[config.mk]
export PLATFORM = asap7
export DESIGN_NAME = datapath_seq
export DESIGN_NICKNAME = d
export VERILOG_FILES = /design/src/rtl/datapath_seq.sv
export SDC_FILE = /design/constraint.sdc
export NUM_CORES = 1
export LEC_CHECK = 0
export BUFFER_PORTS_ARGS = -buffer_cell BUFx2_ASAP7_75t_R
export CAP_MARGIN = 20
export CORE_UTILIZATION = 42
export CORNER = WC
export DETAILED_ROUTE_END_ITERATION = 7
export PLACE_DENSITY_LB_ADDON = 0.15
export RECOVER_POWER = 50
export SKIP_LAST_GASP = 1
export SLEW_MARGIN = 20
export SYNTH_ARGS = -nofsm -noshare
export SYNTH_HDL_FRONTEND = slang
export SYNTH_SLANG_ARGS = --single-unit
[constraint.sdc]
# times in ps, capacitances in fF
create_clock -name clk -period 2430 [get_ports clk]
set_clock_uncertainty 10 [all_clocks]
set_input_delay 243 -clock clk [delete_from_list [all_inputs] [get_ports clk]]
set_output_delay 243 -clock clk [all_outputs]
set_load 3 [all_outputs]
[src/rtl/datapath_seq.sv]
// rtl/datapath_seq.sv - sequenced register-file datapath with shifter, ALU and status flags
// One operation runs IDLE -> LOADA -> LOADB -> EXEC -> WB, and each stage uses only the latched instruction.
module datapath_seq #(
   parameter int W    = 16,
   parameter int NREG = 8,
   parameter int AW   = $clog2(NREG)
) (
   input  logic          clk,
   input  logic          reset_n,
   input  logic          start,
   input  logic [2:0]    op,
   input  logic [AW-1:0] rd,
   input  logic [AW-1:0] rn,
   input  logic [AW-1:0] rm,
   input  logic [1:0]    shift,
   input  logic [W-1:0]  imm,
   output logic          busy,
   output logic          done,
   output logic [W-1:0]  datapath_out,
   output logic [2:0]    status,
   input  logic [AW-1:0] dbg_num,
   output logic [W-1:0]  dbg_data
);

   typedef enum logic [2:0] {S_IDLE, S_LOADA, S_LOADB, S_EXEC, S_WB} state_t;

   localparam logic [2:0] OP_MOVI = 3'b000;
   localparam logic [2:0] OP_MOV  = 3'b001;
   localparam logic [2:0] OP_ADD  = 3'b010;
   localparam logic [2:0] OP_CMP  = 3'b011;
   localparam logic [2:0] OP_AND  = 3'b100;
   localparam logic [2:0] OP_MVN  = 3'b101;

   state_t          state, state_nxt;
   logic [W-1:0]    rf [NREG];
   logic [2:0]      ir_op;
   logic [AW-1:0]   ir_rd, ir_rn, ir_rm;
   logic [1:0]      ir_shift;
   logic [W-1:0]    ir_imm;
   logic [W-1:0]    a, b, c;
   logic [2:0]      st;
   logic [W-1:0]    bs, diff;
   logic            ovf, wr_en;

   always_ff @(posedge clk or negedge reset_n) begin
      if (!reset_n) state <= S_IDLE;
      else          state <= state_nxt;
   end

   always_comb begin
      state_nxt = state;
      busy      = 1'b1;
      done      = 1'b0;
      case (state)
         S_IDLE: begin
            busy = 1'b0;
            if (start) state_nxt = S_LOADA;
         end
         S_LOADA: state_nxt = S_LOADB;
         S_LOADB: state_nxt = S_EXEC;
         S_EXEC:  state_nxt = S_WB;
         S_WB: begin
            done      = 1'b1;
            state_nxt = S_IDLE;
         end
         default: state_nxt = S_IDLE;
      endcase
   end

   always_comb begin
      case (ir_shift)
         2'b01:   bs = {b[W-2:0], 1'b0};
         2'b10:   bs = {1'b0, b[W-1:1]};
         2'b11:   bs = {b[W-1], b[W-1:1]};
         default: bs = b;
      endcase
   end

   assign diff  = a - bs;
   assign ovf   = (a[W-1] != bs[W-1]) && (diff[W-1] != a[W-1]);
   assign wr_en = (ir_op == OP_MOVI) || (ir_op == OP_MOV) || (ir_op == OP_ADD) ||
                  (ir_op == OP_AND)  || (ir_op == OP_MVN);

   always_ff @(posedge clk or negedge reset_n) begin
      if (!reset_n) begin
         ir_op    <= '0;
         ir_rd    <= '0;
         ir_rn    <= '0;
         ir_rm    <= '0;
         ir_shift <= '0;
         ir_imm   <= '0;
         a        <= '0;
         b        <= '0;
         c        <= '0;
         st       <= '0;
         for (int i = 0; i < NREG; i++) rf[i] <= '0;
      end else begin
         case (state)
            S_IDLE: begin
               if (start) begin
                  ir_op    <= op;
                  ir_rd    <= rd;
                  ir_rn    <= rn;
                  ir_rm    <= rm;
                  ir_shift <= shift;
                  ir_imm   <= imm;
               end
            end
            S_LOADA: a <= rf[ir_rn];
            S_LOADB: b <= rf[ir_rm];
            S_EXEC: begin
               case (ir_op)
                  OP_MOVI: c  <= ir_imm;
                  OP_MOV:  c  <= bs;
                  OP_ADD:  c  <= a + bs;
                  OP_CMP:  st <= {ovf, diff[W-1], (diff == '0)};
                  OP_AND:  c  <= a & bs;
                  OP_MVN:  c  <= ~bs;
                  default: ;
               endcase
            end
            S_WB: begin
               if (wr_en) rf[ir_rd] <= c;
            end
            default: ;
         endcase
      end
   end

   assign datapath_out = c;
   assign status       = st;
   assign dbg_data     = rf[dbg_num];

endmodule

==> results.yml, run 1 <==
cells_and_area:
  diodes: 0
  area_delta_synth_final_pct: 8.70
  utilization_pct: 46.4
  fin_nets: 2087
  drive_above_1_share_pct: 32.5
power:
  switching_share_pct: 43.2
  cell_internal_pwr_mw: 0.396
  clock_power_share_pct: 10.1
  power_leakage_nw: 2540
  switchingPower_mw: 0.302
  power_density_nw_per_um2: 2770
  vdd_drop_max_v: 0.000864
  fin_total_pwr_mw: 0.701
  power_frac_seq_pct: 25.2
  p_comb_share_pct: 64.7
detailed_routing:
  drtPass1Iterations: 4
  drc_errors: 0
  wl_m4_um: 596
  viasPerCell: 8.21
  wirelength_m2_um: 2550
  first_iter_violations: 548
  wl_per_cell_um: 2.88
  top_layer: "M5"
  wl_um: 6420
  ant_nets: 0
  m3_length_um: 3180
  vias: 18291
global_routing:
  grt_pass1_wl_um: 9260
  overflow: 0
  grt_pass1_vias: 15141
  track_usage_pct: 11.6
  grt_max_degree: 81
placed_design:
  gp_congestion: 0.588
  port_buffers: 72
  dpl.hpwl_um: 4560
synth:
  ys_top_cells_by_count: "304 x NAND2x1, 212 x DFFASRHQNx1, 211 x OA21x2"
  yosysMostFrequentCell: "NAND2x1"
  synth_largest_area_cell: "DFFASRHQNx1"
  synth_area_leaders: "DFFASRHQNx1 35%, NAND2x1 11%, OA21x2 9.3%, OA211x2 8.4%, AO21x1 7.5%"
  synthesis.area_um2: 233
  synth-main-ff-cell: "DFFASRHQNx1"
  synth-seq-cells: 212
  syn_inst: 1849
  synthArstFlopShare_pct: 100
  avgSynthCellArea_um2: 0.126
  synth.top_cell.area_share_pct: 34.5
  netlist-cell-type-count: 45
  ys_warn_count: 1
  ys_seq_area_share_pct: 34.5
setup_path:
  r2r_end: "datapath_out[10]"
  crit_type: "in2out"
  reg2reg_setup_slack_ps: 1487
  cp.required_ps: 2177
  worstPathMaxFanout: 30
  crit_arrival_ps: 742
  cp-start-kind: "input port"
  reg2reg_depth: 15
  endpoint_kind: "primary output"
  r2r-start: "ir_shift[0]"
die:
  rows: 86
  fp.dieH_um: 25.5
  die_area_um2: 652
  fp.dieW_um: 25.5
  core_um2: 545
  io_pins: 73
  start_util_pct: 42.7
sta:
  drv_slew: 146
  finalHoldViolations: 0
  worst_pin_slew_ps: 548
  setup_viol: 0
  fin_crit_sh_pct: 40.9
  tns_ps: 0
  rsz0062_at_grt: "no"
  post-route-min-period_ps: 995
  relSlewSlack_pct: -71.3
  max_clock_freq_mhz: 1010
run_status:
  violations: "max-slew violations"
  outcome: "finished, violations left"
job:
  max_cap_violations: 0
clock_network:
  clockRootBuffer: "BUFx8"
  cts_buffer_depth: 3
  numCtsBuffers: 16
  cts_setup_buffers: 0
  clock_latency_ps: 123
  cts_resized: 0
  hold_buffers: 0
  cts_tree: "done"
  clk_pin_slew_ps: 20
  h-tree-depth: 1
  cts_sinks: 212
hold_path:
  min_to: "status[2]"
  hold_start: "status[2]"
  hold_class: "reg2reg"
  holdPathStages: 1
-- per-layer routing --
layer  GRT usage [%]  vias to the layer above
M7                 0                        -
M6                 0                        0
M5              1.43                        0
M4              2.07                      108
M3              23.9                     1205
M2              28.8                    10490
M1                 -                     6488
-- state kept, by name, summed over array words and instances (netlist names), 16 cells and up --
name	cells
b	16
rf	128
ir_imm	16
datapath_out	16
a	16
-- critical path, stage by stage --
cell	delay, ps
BUFx2	62
INVx2	85
BUFx2	121
NAND2x1	29
OA211x2	64
OR3x1	46
OA21x2	31
BUFx2	38
-- final cells by class --
type | instances | area [um2]
Fill cell | 2927 | 292
Multi-Input combinational cell | 1332 | 134
Sequential cell | 212 | 80.4
Timing Repair Buffer | 125 | 11.3
Tie cell | 212 | 9.27
Inverter | 151 | 6.62
Clock buffer | 23 | 5.92
Tap cell | 172 | 5.02
Clock inverter | 2 | 0.467
-- power groups by stage --
stage                     Combinational, mW  Clock (mW)  Sequential [mW]
final                                 0.453      0.0711            0.176
after global routing                  0.471      0.0745            0.179
after CTS                             0.444      0.0718            0.176
after detailed placement              0.443           0            0.177
after global placement                0.440           0            0.178
after floorplan                       0.400           0            0.158
-- how the worst max path moves through the flow --
stage,start,to,slack (ps),cells after the start
after floorplan,ir_shift[0],datapath_out[10],1636,16
after global placement,dbg_num[0],dbg_data[6],1454,8
after detailed placement,dbg_num[0],dbg_data[6],1445,8
after CTS,dbg_num[0],dbg_data[6],1444,8
after global routing,dbg_num[0],dbg_data[11],1421,8
final,dbg_num[0],dbg_data[8],1435,8
-- logic make-up after synthesis --
family	after synthesis	synth area share, %
adder cells (fa/ha/maj)	19	1.10
buffers and inverters	304	7.88
AO/OA/AOI/OAI	654	30.0
AND/OR/NAND/NOR	616	23.5
other	1	0.0188
flip-flops	212	34.5
XOR/XNOR	43	2.97
-- through the flow --
step | area (um2) | setup slack [ps] | hold WS [ps] | std cells
3_5_place_dp | 245 | 1445 | 75.7 | 2194
6_report | 253 | 1435 | 74.8 | 2229
4_1_cts | 251 | 1444 | 75.4 | 2219
2_1_floorplan | 242 | 1636 | 69.0 | 2060
5_1_grt | 253 | 1421 | 78.3 | 2229
3_3_place_gp | 243 | 1454 | 72.9 | 2184
-- placed cells by master (no fill, tap or decap), types with 5 or more instances in the layout --
cell type,n
OA21x2,211
OA31x2,5
OA211x2,167
AND4x1,6
AO32x1,8
BUFx2,100
BUFx8,5
OR4x1,8
AOI211x1,7
OAI21x1,15
BUFx3,7
NOR2x1,137
DFFASRHQNx1,212
AND2x2,26
AO211x2,5
AOI21x1,10
BUFx16f,15
AO21x1,199
OA22x2,7
BUFx10,9
AND3x1,19
MAJx2,18
OR3x1,77
XNOR2x2,38
BUFx6f,5
INVx1,150
NAND2x1,304
TIEHIx1,212
OR2x2,29
AO221x1,9
Power figures use the tool's default switching activity.
==> inputs of run 2 (changes only) <==
==> constraint.sdc (replaced) <==
# times in ps, capacitances in fF
create_clock -name clk -period 901 [get_ports clk]
set_clock_uncertainty 10 [all_clocks]
set_input_delay 90.1 -clock clk [delete_from_list [all_inputs] [get_ports clk]]
set_output_delay 90.1 -clock clk [all_outputs]
set_load 3 [all_outputs]
==> run 2 against run 1 <==
Compared with the run above:
- the run still ends with max-slew violations unresolved
- cell count increased by 1.1%
- clock power grew to 2.9 times the previous value
- sequential power rose to 2.7 times the previous value
- routed wire length up 1.8%
- hold slack worse by 64 ps
- utilization grew 0.15 points
- global-route usage is 0.23 points higher
- power grew to 2.7 times the previous value
- flip-flop and latch count stayed put
- sequential share of layout area down 0.10 points
- largest cell class unchanged
- largest power group unchanged
==> results.yml, run 2 (synthesis results as in run 1) <==
run_status:
  outcome: "finished, violations left"
  violations: "max-slew violations"
clock_network:
  h-tree-depth: 1
  cts_buffer_depth: 3
  clk_pin_slew_ps: 20
  cts_resized: 0
  cts_sinks: 212
  cts_setup_buffers: 0
  numCtsBuffers: 16
  clockRootBuffer: "BUFx8"
  cts_tree: "done"
  clock_latency_ps: 123
setup_path:
  crit_path_top_delay_cell: "DFFASRHQNx1"
  path_cells: "AND2x2 -> AO211x2 -> NAND2x1 -> INVx1 -> FAx1 -> OR2x2 -> OA21x2 -> OA22x2 -> OA31x2 -> AO21x1 -> XNOR2x2 -> AO32x1 -> AO221x1 -> AOI21x1"
  critPathTopFamily: "compound AO/OA/AOI/OAI gates"
  cp.required_ps: 977
  max_stage_delay_ps: 117
  cp-start-kind: "flop"
  crit_buf_inv: 1
  crit_type: "reg2reg"
  worstPathMaxFanout: 5
  endpoint_kind: "flop"
  crit_arrival_ps: 869
cells_and_area:
  fillers: 2883
  fin_nets: 2108
  largest_reg_flops: 128
  diodes: 0
  final_cell_mix: "304 x NAND2x1, 212 x DFFASRHQNx1, 212 x TIEHIx1"
  multi_input_area_um2: 134
  seq_area_um2: 80.4
  top_register: "rf"
  layout_commonest_cell: "NAND2x1"
  final_cell_area_um2: 254
  drive_above_1_share_pct: 33.3
  area_delta_synth_final_pct: 9.05
detailed_routing:
  ant_nets: 0
  vias: 18551
  wirelength_m2_um: 2630
  first_iter_violations: 440
  drc_errors: 0
  wl_per_cell_um: 2.90
  wl_m4_um: 616
  m3_length_um: 3190
  top_layer: "M5"
  drtPass1Iterations: 4
  wl_um: 6540
  viasPerCell: 8.23
global_routing:
  track_usage_pct: 11.8
  grt_pass1_wl_um: 9440
  grt_pass1_vias: 15267
  grt_max_degree: 85
  overflow: 0
die:
  die_area_um2: 652
  rows: 86
  start_util_pct: 42.7
  io_pins: 73
  fp.dieH_um: 25.5
  fp.dieW_um: 25.5
  core_um2: 545
sta:
  fin_crit_sh_pct: 88.0
  relSlewSlack_pct: -93.2
  finalHoldViolations: 0
  setup_slack_ps: 108
  tns_ps: 0
  drv_slew: 234
  setup_viol: 0
  hold_slack_ps: 11.3
  max_clock_freq_mhz: 1260
  rsz0062_at_grt: "no"
  worst_pin_slew_ps: 618
  post-route-min-period_ps: 793
placed_design:
  port_buffers: 72
  dp_slack_ps: 120
  dpl.hpwl_um: 4480
  placed_area_um2: 244
  gp_congestion: 0.585
power:
  fin_total_pwr_mw: 1.89
  power_density_nw_per_um2: 7450
  vdd_drop_max_v: 0.00207
  power_leakage_nw: 2500
hold_path:
  hold_class: "in2reg"
job:
  max_cap_violations: 0
==> run 2: final timing paths <==
| path | start | end | slack [ps] | cells after the start |
|---|---|---|---|---|
| setup reg to reg | b[1] | datapath_out[10] | 108 | 14 |
| min in group asynchronous | reset_n | rf[62] | 121 | 3 |
| hold / removal | start | state[0] | 11 | 2 |
| hold reg to reg | status[2] | status[2] | 73 | 1 |
| setup / recovery | b[1] | datapath_out[10] | 108 | 14 |
| max in group asynchronous | reset_n | ir_op[0] | 309 | 4 |
==> run 2: worst reg2reg max path, stage delays in order (launching register included) <==
cell         delay, ps
DFFASRHQNx1        117
AND2x2              53
AO211x2             46
NAND2x1             37
INVx1               35
FAx1                62
OR2x2               52
OA21x2              29
OA22x2              35
OA31x2              53
AO21x1              51
XNOR2x2             64
AO32x1              47
AO221x1             48
AOI21x1             19
==> run 2: final cells by class <==
| type | count | area share [%] |
|---|---|---|
| clock inverter | 4 | 0.224 |
| tie | 212 | 3.65 |
| clock buffer | 24 | 2.53 |
| inverter | 151 | 2.62 |
| multi-input combinational | 1332 | 52.8 |
| timing repair buffer | 146 | 4.54 |
| sequential | 212 | 31.7 |
| tap | 172 | 1.98 |
==> run 2: what timing repair did <==
action	CTS	global route
endpoints found under the hold margin	95	1
hold buffers	32	1
endpoints found under the setup margin	0	0
==> run 2: power by group <==
part	internal (mW)	total [mW]	switching (mW)	leakage, nW
Combinational	0.616	1.22	0.601	1900
Clock	0.118	0.204	0.0854	143
Sequential	0.341	0.468	0.127	454
==> run 2: per-stage QoR <==
step           cells  util [%]
6_report        2253      46.5
2_1_floorplan   2060         -
5_1_grt         2253      46.5
4_1_cts         2250      46.5
3_5_place_dp    2190      44.8
3_3_place_gp    2188      44.7
==> run 2: per-layer routing <==
layer  GRT usage [%]  vias to the layer above
M1                 -                     6533
M2              29.9                    10738
M3              24.0                     1190
M4              1.99                       90
M5              1.49                        0
M6                 0                        0
M7                 0                        -
==> inputs of run 3 (changes only) <==
--- a/config.mk
+++ b/config.mk
@@ -5,9 +5,10 @@
 export SDC_FILE = /design/constraint.sdc
 export NUM_CORES = 1
 export LEC_CHECK = 0
+export ABC_AREA = 1
 export BUFFER_PORTS_ARGS = -buffer_cell BUFx2_ASAP7_75t_R
 export CAP_MARGIN = 20
-export CORE_UTILIZATION = 42
+export CORE_UTILIZATION = 50
 export CORNER = WC
 export DETAILED_ROUTE_END_ITERATION = 7
 export PLACE_DENSITY_LB_ADDON = 0.15
==> run 3 against run 2 <==
Compared with the run above:
- the run still ends with max-slew violations unresolved
- critical path depth is the same
- maximum frequency grew 6.3%
- non-clock buffer count grew 4
- hold slack lost 8.2 ps
- critical endpoint is now datapath_out[9]
==> results.yml, run 3 <==
detailed_routing:
  wl_um: 6430
  vias: 18502
  drc_errors: 0
  ant_nets: 0
  drtPass1Iterations: 4
  viasPerCell: 7.92
  first_iter_violations: 486
  wl_per_cell_um: 2.75
setup_path:
  path_cells: "BUFx2 -> INVx11 -> NOR2x2 -> NAND2x2 -> INVx1 -> OAI21x1 -> NAND2x2 -> INVx1 -> NAND2x1 -> OR3x1 -> OA21x2 -> XOR2x2 -> AOI21x1 -> OAI22x1"
  worstPathMaxFanout: 15
  critPathTopFamily: "simple AND/OR/NAND/NOR gates"
  crit_arrival_ps: 816
  cp.required_ps: 971
  endpoint_kind: "flop"
  crit_path_top_delay_cell: "DFFASRHQNx1"
  crit_buf_inv: 4
  max_stage_delay_ps: 105
  cp-start-kind: "flop"
  crit_type: "reg2reg"
clock_network:
  cts_sinks: 212
  numCtsBuffers: 15
  cts_resized: 0
  cts_setup_buffers: 0
  hold_buffers: 30
  clockRootBuffer: "BUFx8"
  cts_tree: "done"
  clk_pin_slew_ps: 22
  clock_latency_ps: 120
  cts_buffer_depth: 3
  h-tree-depth: 1
global_routing:
  grt_pass1_wl_um: 9620
  track_usage_pct: 13.7
  grt_pass1_vias: 16788
  grt_max_degree: 84
  overflow: 0
synth:
  synth.top_cell.area_share_pct: 34.2
  synth-compound-area-share_pct: 36.1
  synthArstFlopShare_pct: 100
  synth-main-ff-cell: "DFFASRHQNx1"
  synthesis.area_um2: 235
  synthAdderAreaFrac_pct: 0.254
  avgSynthCellArea_um2: 0.122
  synth_area_leaders: "DFFASRHQNx1 34%, AO21x1 18%, OA21x2 7.3%, NAND2x1 6.8%, OAI21x1 4.5%"
  yosys.area_share.simple_pct: 19.8
  synth-seq-cells: 212
  synth_comb_area_leader: "compound AO/OA/AOI/OAI gates"
  ys_top_cells_by_count: "471 x AO21x1, 217 x INVx1, 212 x DFFASRHQNx1"
  ys_seq_area_share_pct: 34.2
  yosysMostFrequentCell: "AO21x1"
  synth_largest_area_cell: "DFFASRHQNx1"
  syn_inst: 1924
  ys_warn_count: 1
  synth_xor_area_share_pct: 0.956
  netlist-cell-type-count: 41
cells_and_area:
  seq_area_um2: 80.4
  fillers: 2528
  utilization_pct: 55.9
  multi_input_area_um2: 134
  instances_no_fill: 2336
  final_cell_mix: "471 x AO21x1, 212 x DFFASRHQNx1, 212 x TIEHIx1"
  top_register: "rf"
  layout_commonest_cell: "AO21x1"
  area_delta_synth_final_pct: 9.65
  fin_nets: 2207
  drive_above_1_share_pct: 21.7
  largest_reg_flops: 128
  final_cell_area_um2: 258
  diodes: 0
placed_design:
  dp_slack_ps: 163
  gp_congestion: 0.606
  port_buffers: 72
  dpl.hpwl_um: 4580
  dpl.cell_count: 2271
  placed_area_um2: 248
run_status:
  violations: "max-slew violations"
  outcome: "finished, violations left"
power:
  switching_share_pct: 48.6
  vdd_drop_max_v: 0.00273
  clock_power_share_pct: 10.7
  switchingPower_mw: 0.802
  power_frac_seq_pct: 24.6
  cell_internal_pwr_mw: 0.848
  p_comb_share_pct: 64.7
  power_leakage_nw: 2600
  power_density_nw_per_um2: 6410
  fin_total_pwr_mw: 1.65
sta:
  post-route-min-period_ps: 746
  tns_ps: 0
  drv_slew: 250
  worst_pin_slew_ps: 616
  fin_crit_sh_pct: 82.8
  max_clock_freq_mhz: 1340
  setup_viol: 0
  relSlewSlack_pct: -92.6
  rsz0062_at_grt: "no"
  hold_slack_ps: 3.13
  finalHoldViolations: 0
  setup_slack_ps: 155
die:
  fp.dieH_um: 23.7
  core_um2: 461
  start_util_pct: 51.0
  io_pins: 73
  fp.dieW_um: 23.7
  rows: 79
  die_area_um2: 561
hold_path:
  hold_class: "in2reg"
job:
  max_cap_violations: 0
==> run 3: cell count changes after synthesis, moves of 25 or more <==
cell,previous run,this run
AND3x1,19,46
AO21x1,199,471
AOI21x1,10,54
INVx1,151,217
NAND2x1,304,183
NAND2x2,0,26
OA211x2,167,3
OA21x2,211,168
OAI21x1,15,91
OAI22x1,4,41
OR2x2,29,4
OR3x1,77,20
XNOR2x2,38,1
==> run 3: kinds of logic (layout without fill, tap and decap cells) <==
family                     Yosys count  count (layout)
and+or+nand+nor                    486             486
adders and majority gates            4               4
DFF                                212             212
buffers and inverters              357             400
xor gates and xnor gates            14              14
other                                1             212
AOI/OAI and AO/OA                  850             850
==> run 3: final timing paths <==
kind,to,cells past startpoint,from,slack (ps)
setup / recovery,datapath_out[9],14,ir_shift[1],155
hold / removal,ir_shift[0],2,shift[0],3
setup reg to reg,datapath_out[9],14,ir_shift[1],155
hold reg to reg,status[1],1,status[1],76
max in group asynchronous,a[7],3,reset_n,264
min in group asynchronous,rf[61],2,reset_n,117
==> run 3: power groups by stage <==
stage	logic (mW)	registers [mW]	clock network (mW)
floorplan	0.933	0.366	0
global placement	1.03	0.408	0
detailed placement	1.05	0.409	0
CTS	1.06	0.406	0.177
global route	1.11	0.412	0.184
finish	1.07	0.407	0.177
==> run 3: final cells by class <==
class                      count  area share, %
multi-input combinational   1354           52.1
sequential                   212           31.2
timing repair buffer         150           5.09
inverter                     225           3.98
tie                          212           3.60
clock buffer                  21           2.00
tap                          158           1.79
clock inverter                 4          0.232
==> run 3: metal layers <==
metal	wire length, um	vias to the layer above	part of all wire [%]	GRT usage, %
M1	-	6729	-	-
M2	2210	10327	34	32.4
M3	3290	1345	51	29.0
M4	772	101	12	2.90
M5	166	0	2.6	2.21
M6	0	0	0	0
M7	0	-	0	0
==> run 3: worst register-to-register path: stages, from the launching register on <==
cell         delay, ps
DFFASRHQNx1        105
BUFx2               94
INVx11              33
NOR2x2              57
NAND2x2             49
INVx1               23
OAI21x1             41
NAND2x2             39
INVx1               38
NAND2x1             29
OR3x1               55
OA21x2              41
XOR2x2              50
AOI21x1             16
OAI22x1             27
